File: src/rtl/pc_sequencer.sv
// Program-counter sequencer: FETCH/EXEC/UPDATE handshake with a return-address stack.
// Retire-to-next-fetch latency is 2 cycles; every output is registered, so no input reaches an output combinationally.
module pc_sequencer #(
    parameter int                 ADDR_W    = 16,
    parameter int                 RAS_DEPTH = 4,
    parameter logic [ADDR_W-1:0]  RESET_PC  = 16'h0000
) (
    input  logic              clk,
    input  logic              reset,
    output logic              fetch_req,
    output logic [ADDR_W-1:0] fetch_addr,
    input  logic              fetch_ack,
    output logic              instr_valid,
    input  logic              exec_done,
    input  logic              br_en,
    input  logic              jump,
    input  logic              call,
    input  logic              ret,
    input  logic [ADDR_W-1:0] target,
    output logic [ADDR_W-1:0] pc,
    output logic              ras_overflow,
    output logic              ras_underflow
);
    localparam int IDX_W = $clog2(RAS_DEPTH);
    localparam int PTR_W = IDX_W + 1;

    typedef enum logic [1:0] {FETCH, EXEC, UPDATE} state_t;

    state_t            state_q;
    logic [ADDR_W-1:0] pc_q;
    logic [ADDR_W-1:0] npc_q;
    logic              fetch_req_q;
    logic              instr_valid_q;
    logic              ovf_q;
    logic              unf_q;
    logic [PTR_W-1:0]  ptr_q;
    logic [ADDR_W-1:0] ras_q [RAS_DEPTH];

    logic [ADDR_W-1:0] pc_inc;
    logic [ADDR_W-1:0] npc_d;
    logic [IDX_W-1:0]  wr_idx;
    logic [IDX_W-1:0]  top_idx;
    logic              ras_full;
    logic              ras_empty;
    logic              push;
    logic              pop;
    logic              ovf_set;
    logic              unf_set;

    // Next-PC decision for the retiring instruction: ret > call > taken branch > sequential.
    always_comb begin
        pc_inc    = pc_q + {{(ADDR_W-1){1'b0}}, 1'b1};
        wr_idx    = ptr_q[IDX_W-1:0];
        top_idx   = wr_idx - IDX_W'(1);
        ras_full  = (ptr_q == PTR_W'(RAS_DEPTH));
        ras_empty = (ptr_q == '0);
        npc_d     = pc_inc;
        push      = 1'b0;
        pop       = 1'b0;
        ovf_set   = 1'b0;
        unf_set   = 1'b0;
        if (ret) begin
            if (ras_empty) begin
                unf_set = 1'b1;
            end else begin
                pop   = 1'b1;
                npc_d = ras_q[top_idx];
            end
        end else if (call) begin
            npc_d = target;
            if (ras_full) ovf_set = 1'b1;
            else          push    = 1'b1;
        end else if (br_en && jump) begin
            npc_d = target;
        end
    end

    always_ff @(posedge clk or posedge reset) begin
        if (reset) begin
            state_q       <= FETCH;
            pc_q          <= RESET_PC;
            npc_q         <= RESET_PC;
            fetch_req_q   <= 1'b0;
            instr_valid_q <= 1'b0;
            ovf_q         <= 1'b0;
            unf_q         <= 1'b0;
            ptr_q         <= '0;
            for (int i = 0; i < RAS_DEPTH; i++) ras_q[i] <= '0;
        end else begin
            case (state_q)
                FETCH: begin
                    // An ack only completes a fetch that is actually being requested.
                    if (fetch_req_q && fetch_ack) begin
                        state_q       <= EXEC;
                        fetch_req_q   <= 1'b0;
                        instr_valid_q <= 1'b1;
                    end else begin
                        fetch_req_q   <= 1'b1;
                    end
                end
                EXEC: begin
                    instr_valid_q <= 1'b0;
                    if (exec_done) begin
                        state_q <= UPDATE;
                        npc_q   <= npc_d;
                        ovf_q   <= ovf_q | ovf_set;
                        unf_q   <= unf_q | unf_set;
                        if (push) begin
                            ras_q[wr_idx] <= pc_inc;
                            ptr_q         <= ptr_q + PTR_W'(1);
                        end else if (pop) begin
                            ptr_q         <= ptr_q - PTR_W'(1);
                        end
                    end
                end
                UPDATE: begin
                    pc_q        <= npc_q;
                    state_q     <= FETCH;
                    fetch_req_q <= 1'b1;
                end
                default: begin
                    state_q     <= FETCH;
                    fetch_req_q <= 1'b0;
                end
            endcase
        end
    end

    assign fetch_req     = fetch_req_q;
    assign fetch_addr    = pc_q;
    assign pc            = pc_q;
    assign instr_valid   = instr_valid_q;
    assign ras_overflow  = ovf_q;
    assign ras_underflow = unf_q;
endmodule

File: config.mk
export PLATFORM = ihp-sg13g2
export DESIGN_NAME = pc_sequencer
export DESIGN_NICKNAME = d
export VERILOG_FILES = /design/src/rtl/pc_sequencer.sv
export SDC_FILE = /design/constraint.sdc
export NUM_CORES = 1
export LEC_CHECK = 0
export BUFFER_PORTS_ARGS = -buffer_cell sg13g2_buf_2
export CAP_MARGIN = 20
export CORE_ASPECT_RATIO = 0.75
export CORE_UTILIZATION = 45
export CTS_BUF_LIST = sg13g2_buf_8
export DETAILED_ROUTE_END_ITERATION = 8
export HOLD_SLACK_MARGIN = 0.03
export MAX_ROUTING_LAYER = Metal4
export PLACE_DENSITY = 0.64
export RECOVER_POWER = 100
export SYNTH_ARGS = -nofsm -noshare
export SYNTH_HDL_FRONTEND = slang
export SYNTH_SLANG_ARGS = --single-unit
export TNS_END_PERCENT = 10
File: constraint.sdc
create_clock -name clk -period 2.7 [get_ports clk]
set_input_delay 0.405 -clock clk [delete_from_list [all_inputs] [get_ports clk]]
set_output_delay 0.405 -clock clk [all_outputs]
set_load 0.02 [all_outputs]
==> run_results.csv, run 1 <==
group,metric,value,unit
run_status,failed_checks,"fanout limit",
power_and_ir_drop,seq_power_share,58.0,%
power_and_ir_drop,p_sw_share,26.8,%
detailed_routing,vias,3888,
critical_path,r2r_start,"state_q[0]$_DFFE_PP0P_",
clock_tree,root_buffer,"buf_8",
timing,rsz0062_at_grt,"no",
clock_tree,worstSkewPairLatency,0.23,ns
critical_path,crit_chain,"nand3b_1 -> or2_1 -> nor3_1 -> buf_1 -> buf_1 -> buf_1 -> nor2_1 -> a21oi_1",
critical_path,cpMaxStageDelayCell,"nand3b_1",
layout,fin_nets,618,
timing,worstMarginPinSlew,0.500,ns
placed_design,gp_congestion,0.621,
critical_path,ff2ff_setup_slack,0.86,ns
power_and_ir_drop,max-vdd-ir-drop,0.00447,V
timing,drv_fanout,1,
grt,antenna_found_initial,0,
layout,fin_area,0.0103,mm^2
timing,drv_slew,0,
placed_design,dpl_cell_area,0.00995,mm^2
detailed_routing,drt_iter0_drc,220,
timing,finalCritPeriodShare,68.0,%
logic_synthesis,syn_avg_cell_area,18.3,um^2
placed_design,dp_hpwl,13.8,mm
critical_path,cp_data_arrival_time,1.93,ns
timing,max_freq,0.545,GHz
floorplanning,core_area,0.0202,mm^2
power_and_ir_drop,clock_power_share,14.5,%
clock_tree,cts_tree,"done",
placed_design,io_buffers,59,
logic_synthesis,synth-seq-cells,105,
detailed_routing,wl_per_cell,29.2,um
clock_tree,clk_path_buf_depth,2,
critical_path,critPathKind,"reg -> reg",
critical_path,critPathLaunch,"state_q[0]$_DFFE_PP0P_",
critical_path,end_kind,"flop",
grt,grt_overflow,0,
layout,syn_to_final_growth,8.86,%
critical_path,cpMostUsedCell,"buf_1",
worst_hold_path,worstHoldStart,"ras_q[63]$_DFFE_PP0P_",
timing,finalHoldViolations,0,
logic_synthesis,ys_warn_count,1,
floorplanning,die-width,202,um
floorplanning,die_y,161,um
timing,worst_clock_skew,0.00666,ns
power_and_ir_drop,power.share.combinational,27.6,%
floorplanning,die_area,0.0325,mm^2
job,drv_cap,0,
timing,max_slew_margin,80.0,%
clock_tree,post_cts_resized,0,
detailed_routing,routed_wl,17.5,mm
power_and_ir_drop,power_leakage,675,nW
clock_tree,cts.hold.buffers_added,0,
floorplanning,placementRows,32,
floorplanning,pin_count,60,
grt,grt_pass1_vias,4164,
worst_hold_path,min_to,"ras_q[63]$_DFFE_PP0P_",
logic_synthesis,postSynthCellCount,516,
critical_path,required,2.80,ns
critical_path,worstSetupStartpointType,"flop",
critical_path,r2r_cells,8,
critical_path,worst_path_largest_cell_delay,0.32,ns
critical_path,critPathMaxFanout,8,
power_and_ir_drop,p_int,4.27,mW
grt,grtUsageTotal,10.3,%
detailed_routing,viasPerCell,6.49,
run_status,status,"complete, but fails checks",
clock_tree,cts_max_level,4,
timing,fin_crit,1.84,ns
logic_synthesis,yosysSeqAreaShare,54.4,%
layout,drive_above_1_share,7.01,%
worst_hold_path,worstHoldPathType,"reg -> reg",
worst_hold_path,whs_path_depth,2,
power_and_ir_drop,power.density,567,mW/mm^2
timing,finalSetupViolations,0,
floorplanning,tap_cells,0,
critical_path,reg2reg_to,"ras_q[40]$_DFFE_PP0P_",
timing,fin_setup_tns,0,ns
logic_synthesis,syn_nets,540,
logic_synthesis,synthFlopType,"dfrbpq_1",
floorplanning,start_util,46.8,%
clock_tree,cts_setup_buffers,0,
logic_synthesis,synth_cell_type_count,31,
detailed_routing,ant_nets,0,
clock_tree,clk_pin_slew,0.03,ns
detailed_routing,first_pass_iters,4,
detailed_routing,remaining_drc_errors,0,
power_and_ir_drop,power_switching,1.56,mW
layout,diodes,0,
clock_tree,cts.sinks,105,
clock_tree,cts_buffers,17,
grt,grt_max_degree,17,
logic_synthesis,syn-cell-area,0.00946,mm^2
grt,grt_pass1_wl,28.0,mm
-- through the flow --
stage | power, mW | utilization (%) | hold slack, ns | setup slack [ns] | std cells
2_1_floorplan | 4.56 | - | 0.262 | 0.282 | 516
3_3_place_gp | 5.03 | 49.2 | 0.278 | 0.866 | 575
3_5_place_dp | 5.07 | 49.2 | 0.277 | 0.813 | 575
4_1_cts | 5.92 | 51.4 | 0.286 | 0.998 | 599
5_1_grt | 6.14 | 51.0 | 0.301 | 0.668 | 599
6_report | 5.84 | 51.0 | 0.284 | 0.864 | 599
-- synthesized netlist by cell type, types with 3 or more instances --
| master | n | area share, % |
|---|---|---|
| o21ai_1 | 27 | 2.6 |
| nor3_2 | 3 | 0.52 |
| nor2_1 | 79 | 6.1 |
| inv_1 | 18 | 1.0 |
| nand2_1 | 21 | 1.6 |
| mux4_1 | 16 | 6.4 |
| a22oi_1 | 14 | 1.6 |
| dfrbpq_1 | 105 | 54 |
| nand4_1 | 3 | 0.35 |
| xor2_1 | 5 | 0.77 |
| nand3_1 | 5 | 0.48 |
| and2_1 | 11 | 1.1 |
| nor2b_1 | 10 | 0.96 |
| buf_1 | 38 | 2.9 |
| xnor2_1 | 12 | 1.8 |
| nand2b_1 | 9 | 0.86 |
| buf_2 | 14 | 1.3 |
| nor4_1 | 5 | 0.58 |
| nor3_1 | 5 | 0.48 |
| a21oi_1 | 71 | 6.8 |
| a21o_1 | 7 | 0.94 |
| a221oi_1 | 9 | 1.4 |
| mux2_1 | 18 | 3.5 |
-- critical path: cells and delay by family, from the launching register on --
family                 cells  cell delay [ns]
AND/OR/NAND/NOR            4             0.87
buffers and inverters      3             0.55
flip-flops                 1             0.23
AO/OA/AOI/OAI              1             0.06
-- logic make-up after synthesis --
family	Yosys count	share of synthesized area [%]
and+or+nand+nor	159	13.9
AOI/OAI and AO/OA	128	13.3
DFF	105	54.4
buffers and inverters	72	5.69
muxes	35	10.1
xor gates and xnor gates	17	2.61
-- final cells by class --
class | instances | area (um^2)
Timing Repair Buffer | 113 | 862
Multi-Input combinational cell | 339 | 3760
Sequential cell | 105 | 5140
Inverter | 18 | 98.0
Fill cell | 1125 | 9900
Clock buffer | 17 | 401
Clock inverter | 7 | 38.1
-- per-layer routing --
metal	vias up	track usage (%)	routed length, um
Metal2	1803	16.6	8480
Metal1	2034	-	-
Metal4	0	0.0276	221
Metal5	-	-	0
Metal3	51	13.2	8790
-- worst max path at each step --
stage | slack, ns | to
2_1_floorplan | 0.28 | fetch_addr[0]$_DFFE_PP0P_
3_3_place_gp | 0.87 | ras_q[56]$_DFFE_PP0P_
3_5_place_dp | 0.81 | ras_q[40]$_DFFE_PP0P_
4_1_cts | 1.0 | ras_q[47]$_DFFE_PP0P_
5_1_grt | 0.67 | ras_q[40]$_DFFE_PP0P_
6_report | 0.86 | ras_q[40]$_DFFE_PP0P_
-- power groups by stage --
stage                     Combinational, mW  Clock (mW)  Sequential, mW
final                                  1.61       0.844            3.38
after global routing                   1.77       0.920            3.45
after CTS                              1.67       0.861            3.39
after detailed placement               1.66           0            3.41
after global placement                 1.63           0            3.40
after floorplan                        1.19           0            3.37
-- placed cells by master, fill, tap and decap left out, drive strengths merged, types with 14 or more instances in the layout --
cell and instances:
a21oi 71, a22oi 14, buf 130, dfrbpq 105, inv 25, mux2 19
mux4 16, nand2 21, nor2 79, o21ai 27
-- sequential cells by signal, indices dropped and copies added, names as in the netlist --
signal,flops
fetch_addr,16
fetch_req,1
instr_valid,1
npc_q,16
ptr_q,3
ras_overflow,1
ras_q,64
ras_underflow,1
state_q,2
Power figures use the tool's default switching activity.
==> inputs of run 2 (changes only) <==
==> constraint.sdc (replaced) <==
create_clock -name clk -period 1.7 [get_ports clk]
set_input_delay 0.255 -clock clk [delete_from_list [all_inputs] [get_ports clk]]
set_output_delay 0.255 -clock clk [all_outputs]
set_load 0.02 [all_outputs]
==> run 2 against run 1 <==
The flow still finishes with violations (fanout limit); die area stayed put; design area is 2.0% higher; utilization is 1.0 points higher; critical path depth is 1 lower; hold slack worse by 0.055 ns; cell count is 3.5% higher.
==> run_results.csv, run 2 (same netlist as run 1, synthesis figures left out) <==
group,metric,value,unit
critical_path,cp_data_arrival_time,1.66,ns
power_and_ir_drop,max-vdd-ir-drop,0.0162,V
layout,fin_nets,639,
grt,grtUsageTotal,10.6,%
critical_path,cpMaxStageDelayCell,"nand3b_1",
grt,grt_overflow,0,
clock_tree,cts.sinks,105,
critical_path,critPathMaxFanout,8,
detailed_routing,wl_per_cell,28.8,um
timing,rsz0062_at_grt,"no",
placed_design,io_buffers,59,
floorplanning,pin_count,60,
job,drv_cap,0,
clock_tree,cts.hold.buffers_added,0,
floorplanning,die_y,161,um
detailed_routing,remaining_drc_errors,0,
detailed_routing,routed_wl,17.8,mm
floorplanning,start_util,46.8,%
detailed_routing,ant_nets,0,
clock_tree,clk_pin_slew,0.03,ns
layout,drive_above_1_share,7.74,%
clock_tree,post_cts_resized,0,
timing,drv_fanout,1,
floorplanning,die-width,202,um
detailed_routing,wl_metal2,8.43,mm
detailed_routing,drt_iter0_drc,233,
grt,grt_pass1_wl,28.3,mm
timing,worstMarginPinSlew,0.389,ns
layout,largest_reg_flops,64,
timing,max_freq,0.644,GHz
run_status,failed_checks,"fanout limit",
run_status,status,"complete, but fails checks",
detailed_routing,viasPerCell,6.48,
placed_design,gp_congestion,0.620,
critical_path,worst_path_largest_cell_delay,0.25,ns
clock_tree,root_buffer,"buf_8",
layout,final_cell_mix,"107 x buf_1, 105 x dfrbpq_1, 79 x nor2_1",
timing,drv_slew,0,
timing,finalSetupViolations,0,
critical_path,worstSetupStartpointType,"flop",
detailed_routing,vias,4020,
clock_tree,cts_tree,"done",
floorplanning,die_area,0.0325,mm^2
floorplanning,tap_cells,0,
timing,finalCritPeriodShare,91.4,%
layout,syn_to_final_growth,11.0,%
power_and_ir_drop,power.density,887,mW/mm^2
critical_path,critPathKind,"reg -> reg",
clock_tree,cts_max_level,4,
timing,fin_crit,1.55,ns
placed_design,dp_hpwl,14.0,mm
detailed_routing,route.metal4.wl,359,um
detailed_routing,first_pass_iters,4,
clock_tree,worstSkewPairLatency,0.23,ns
timing,finalHoldViolations,0,
grt,grt_max_degree,17,
power_and_ir_drop,power_leakage,658,nW
floorplanning,placementRows,32,
critical_path,crit_chain,"nand3b_1 -> nor3_1 -> and2_1 -> buf_1 -> buf_1 -> nor2_1 -> a21oi_1",
clock_tree,clk_path_buf_depth,2,
critical_path,end_kind,"flop",
worst_hold_path,worstHoldPathType,"in -> reg",
timing,worst_clock_skew,0.00347,ns
layout,regMostFlops,"ras_q",
layout,multi_input_area,0.00377,mm^2
timing,max_slew_margin,84.5,%
clock_tree,cts_buffers,17,
layout,regArea,0.00514,mm^2
critical_path,cpMostUsedCell,"buf_1",
grt,antenna_found_initial,0,
floorplanning,core_area,0.0202,mm^2
grt,grt_pass1_vias,4247,
timing,fin_setup_tns,0,ns
detailed_routing,dr_wl_metal3,9.05,mm
critical_path,required,1.81,ns
layout,diodes,0,
layout,fillerInstances,1142,
layout,utilization,52.0,%
layout,final_common_cell,"buf_1",
## run 2: power by group
group / switching [mW] / internal, mW / total (mW)
registers: 0.486 / 4.88 / 5.36
logic: 1.41 / 1.20 / 2.61
clock network: 0.598 / 0.742 / 1.34
total: 2.50 / 6.82 / 9.32
## run 2: per-layer routing
| layer | vias to the layer above | track usage, % | share of wire (%) |
|---|---|---|---|
| Metal2 | 1901 | 17.5 | 47 |
| Metal5 | - | - | 0 |
| Metal4 | 0 | 0 | 2.0 |
| Metal3 | 44 | 13.4 | 51 |
| Metal1 | 2075 | - | - |
## run 2: path summary, 6_finish.rpt
kind	from	end	slack, ns	cells past startpoint
setup / recovery	state_q[0]$_DFFE_PP0P_	ras_q[27]$_DFFE_PP0P_	0.15	7
hold / removal	exec_done	state_q[0]$_DFFE_PP0P_	0.23	3
setup reg to reg	state_q[0]$_DFFE_PP0P_	ras_q[27]$_DFFE_PP0P_	0.15	7
hold reg to reg	ras_underflow$_DFFE_PP0P_	ras_underflow$_DFFE_PP0P_	0.29	1
max in group asynchronous	reset	ras_q[40]$_DFFE_PP0P_	0.82	4
min in group asynchronous	reset	ras_q[50]$_DFFE_PP0P_	0.33	2
## run 2: per-stage QoR
| step | power, mW | cell area [um^2] | cells | hold WS, ns | worst slack (ns) |
|---|---|---|---|---|---|
| after global placement | 8.02 | 10200 | 595 | 0.270 | 0.196 |
| final | 9.32 | 10500 | 620 | 0.228 | 0.146 |
| after floorplan | 7.24 | 9470 | 516 | 0.262 | 0.318 |
| after detailed placement | 8.08 | 10200 | 595 | 0.279 | 0.187 |
| after global routing | 9.79 | 10500 | 620 | 0.211 | 0.0384 |
| after CTS | 9.43 | 10600 | 619 | 0.212 | 0.165 |
## run 2: layout make-up
class	count	share of cell area, %
flip-flops and latches	105	49.0
multi-input cells	339	35.9
repair buffers	134	10.0
clock buffers	17	3.82
inverters	18	0.933
clock inverters	7	0.363
## run 2: repair_timing
item	4_1_cts	5_1_grt
endpoints found under the hold margin	0	0
setup buffers	0	1
endpoints found under the setup margin	0	4
## run 2: worst max-delay path, delay by kind of cell, from the launching register on
kind / cells / cell delay, ns
buf+inv: 2 / 0.42
simple gates: 4 / 0.72
flops: 1 / 0.22
compound gates: 1 / 0.06
==> inputs of run 3 (changes only) <==
--- a/config.mk
+++ b/config.mk
@@ -14,7 +14,6 @@
 export HOLD_SLACK_MARGIN = 0.03
 export MAX_ROUTING_LAYER = Metal4
 export PLACE_DENSITY = 0.64
-export RECOVER_POWER = 100
 export SYNTH_ARGS = -nofsm -noshare
 export SYNTH_HDL_FRONTEND = slang
 export SYNTH_SLANG_ARGS = --single-unit
==> run 3 against run 2 <==
The flow still finishes with violations (fanout limit); via count rose by 0.70%; hold slack got worse by 0.0014 ns; fmax rose by 2.7%; non-clock buffer count stayed put; die area did not move; sequential share of layout area is 0.58 points lower; first-iteration DRC count decreased by 15%; design area rose by 1.2%; register-to-register slack gained 0.04 ns; clock skew up 0.00070 ns; largest cell class unchanged.
==> run_results.csv, run 3 (same netlist as run 1, synthesis figures left out) <==
group,metric,value,unit
critical_path,ff2ff_setup_slack,0.19,ns
timing,drv_fanout,1,
grt,antenna_found_initial,0,
critical_path,required,1.80,ns
power_and_ir_drop,p_sw_share,26.7,%
detailed_routing,first_pass_iters,4,
power_and_ir_drop,power_leakage,659,nW
layout,fin_nets,639,
detailed_routing,ant_nets,0,
critical_path,worstSetupStartpointType,"flop",
critical_path,critPathCapture,"ras_q[63]$_DFFE_PP0P_",
timing,worstMarginPinSlew,0.390,ns
layout,multi_input_area,0.00378,mm^2
clock_tree,post_cts_resized,0,
clock_tree,root_buffer,"buf_8",
grt,grt_pass1_vias,4247,
power_and_ir_drop,power_switching,2.51,mW
floorplanning,tap_cells,0,
critical_path,end_kind,"flop",
critical_path,r2r_cells,6,
timing,worst_clock_skew,0.00417,ns
timing,fin_setup_tns,0,ns
layout,regMostFlops,"ras_q",
power_and_ir_drop,power.density,885,mW/mm^2
clock_tree,cts.sinks,105,
critical_path,critPathMaxFanout,7,
clock_tree,cts_setup_buffers,0,
timing,fin_crit,1.51,ns
grt,grtUsageTotal,10.6,%
detailed_routing,wl_metal2,8.45,mm
detailed_routing,route.metal4.wl,374,um
timing,rsz0062_at_grt,"no",
timing,whs,0.227,ns
placed_design,gp_congestion,0.620,
run_status,status,"complete, but fails checks",
power_and_ir_drop,p_int,6.90,mW
layout,regArea,0.00514,mm^2
detailed_routing,viasPerCell,6.53,
placed_design,dp_hpwl,14.0,mm
detailed_routing,dr_wl_metal3,9.08,mm
layout,final_cell_mix,"105 x dfrbpq_1, 79 x nor2_1, 71 x a21oi_1",
timing,finalHoldViolations,0,
floorplanning,placementRows,32,
clock_tree,clk_pin_slew,0.03,ns
detailed_routing,remaining_drc_errors,0,
floorplanning,die_y,161,um
critical_path,critPathLaunch,"fetch_addr[7]$_DFFE_PP0P_",
critical_path,crit_chain,"nand3_1 -> nor3_2 -> nand4_1 -> xnor2_1 -> buf_2 -> o21ai_1",
floorplanning,core_area,0.0202,mm^2
power_and_ir_drop,seq_power_share,57.1,%
clock_tree,cts_tree,"done",
timing,max_freq,0.661,GHz
clock_tree,cts.hold.buffers_added,0,
job,drv_cap,0,
timing,drv_slew,0,
timing,finalCritPeriodShare,89.0,%
power_and_ir_drop,max-vdd-ir-drop,0.0131,V
layout,final_common_cell,"dfrbpq_1",
clock_tree,cts_buffers,17,
layout,syn_to_final_growth,12.3,%
floorplanning,start_util,46.8,%
critical_path,critPathKind,"reg -> reg",
layout,fillerInstances,1113,
power_and_ir_drop,power.share.combinational,28.7,%
placed_design,io_buffers,59,
grt,grt_overflow,0,
layout,largest_reg_flops,64,
detailed_routing,wl_per_cell,28.9,um
critical_path,worst_path_largest_cell_delay,0.29,ns
critical_path,r2r_start,"fetch_addr[7]$_DFFE_PP0P_",
clock_tree,clk_path_buf_depth,2,
critical_path,reg2reg_to,"ras_q[63]$_DFFE_PP0P_",
floorplanning,die_area,0.0325,mm^2
grt,grt_pass1_wl,28.3,mm
run_status,failed_checks,"fanout limit",
floorplanning,pin_count,60,
grt,grt_max_degree,17,
critical_path,cpMaxStageDelayCell,"nand4_1",
detailed_routing,drt_iter0_drc,198,
timing,max_slew_margin,84.5,%
floorplanning,die-width,202,um
detailed_routing,vias,4048,
timing,finalSetupViolations,0,
clock_tree,cts_max_level,4,
layout,diodes,0,
clock_tree,worstSkewPairLatency,0.24,ns
critical_path,cp_data_arrival_time,1.61,ns
detailed_routing,routed_wl,17.9,mm
power_and_ir_drop,clock_power_share,14.3,%
worst_hold_path,worstHoldPathType,"in -> reg",
layout,drive_above_1_share,14.8,%
-- run 3: cell count changes in the layout (fill, tap and decap cells not counted) --
| cell | previous run | this run |
|---|---|---|
| buf_1 | 107 | 65 |
| buf_2 | 25 | 63 |
| buf_4 | 0 | 2 |
| buf_8 | 19 | 21 |
| inv_1 | 25 | 24 |
| inv_2 | 0 | 1 |
| nor3_1 | 6 | 5 |
| nor3_2 | 2 | 3 |
-- run 3: critical path: cells and delay by family, from the launching register on --
family,cells,cell delay (ns)
and+or+nand+nor,3,0.74
buffers and inverters,1,0.12
DFF,1,0.27
xor gates and xnor gates,1,0.16
AOI/OAI and AO/OA,1,0.09
-- run 3: worst min path at each step --
| stage | start | endpoint | slack (ns) | cells past startpoint |
|---|---|---|---|---|
| 2_1_floorplan | ras_q[63]$_DFFE_PP0P_ | ras_q[63]$_DFFE_PP0P_ | 0.26 | 2 |
| 3_3_place_gp | npc_q[0]$_DFFE_PP0P_ | npc_q[0]$_DFFE_PP0P_ | 0.27 | 2 |
| 3_5_place_dp | npc_q[0]$_DFFE_PP0P_ | npc_q[0]$_DFFE_PP0P_ | 0.28 | 2 |
| 4_1_cts | exec_done | state_q[0]$_DFFE_PP0P_ | 0.21 | 3 |
| 5_1_grt | exec_done | state_q[0]$_DFFE_PP0P_ | 0.21 | 3 |
| 6_report | exec_done | state_q[0]$_DFFE_PP0P_ | 0.23 | 3 |
-- run 3: cell type report --
type | instances | share of cell area [%]
timing repair buffer | 134 | 11.0
clock buffer | 17 | 3.77
sequential | 105 | 48.4
inverter | 18 | 0.939
multi-input combinational | 339 | 35.6
clock inverter | 7 | 0.358
-- run 3: per-stage QoR --
stage          power [mW]  utilization, %  cell area [um^2]  setup WS, ns  cells
6_report             9.41            52.6             10600         0.187    620
3_3_place_gp         8.02            50.4             10200         0.196    595
2_1_floorplan        7.24               -              9470         0.318    516
3_5_place_dp         8.08            50.4             10200         0.187    595
5_1_grt              9.87            52.6             10600        0.0309    620
4_1_cts              9.43            52.6             10600         0.165    619
-- run 3: power by group through the flow --
| stage | clock, mW | combinational (mW) | sequential (mW) |
|---|---|---|---|
| after floorplan | 0 | 1.89 | 5.34 |
| after CTS | 1.36 | 2.70 | 5.37 |
| after global placement | 0 | 2.65 | 5.37 |
| final | 1.34 | 2.70 | 5.37 |
| after detailed placement | 0 | 2.68 | 5.41 |
| after global routing | 1.45 | 2.95 | 5.46 |
-- run 3: routing by layer --
| layer | vias to the layer above | track usage, % | part of all wire [%] |
|---|---|---|---|
| Metal1 | 2074 | - | - |
| Metal2 | 1921 | 17.5 | 47 |
| Metal3 | 53 | 13.4 | 51 |
| Metal4 | 0 | 0 | 2.1 |
| Metal5 | - | - | 0 |
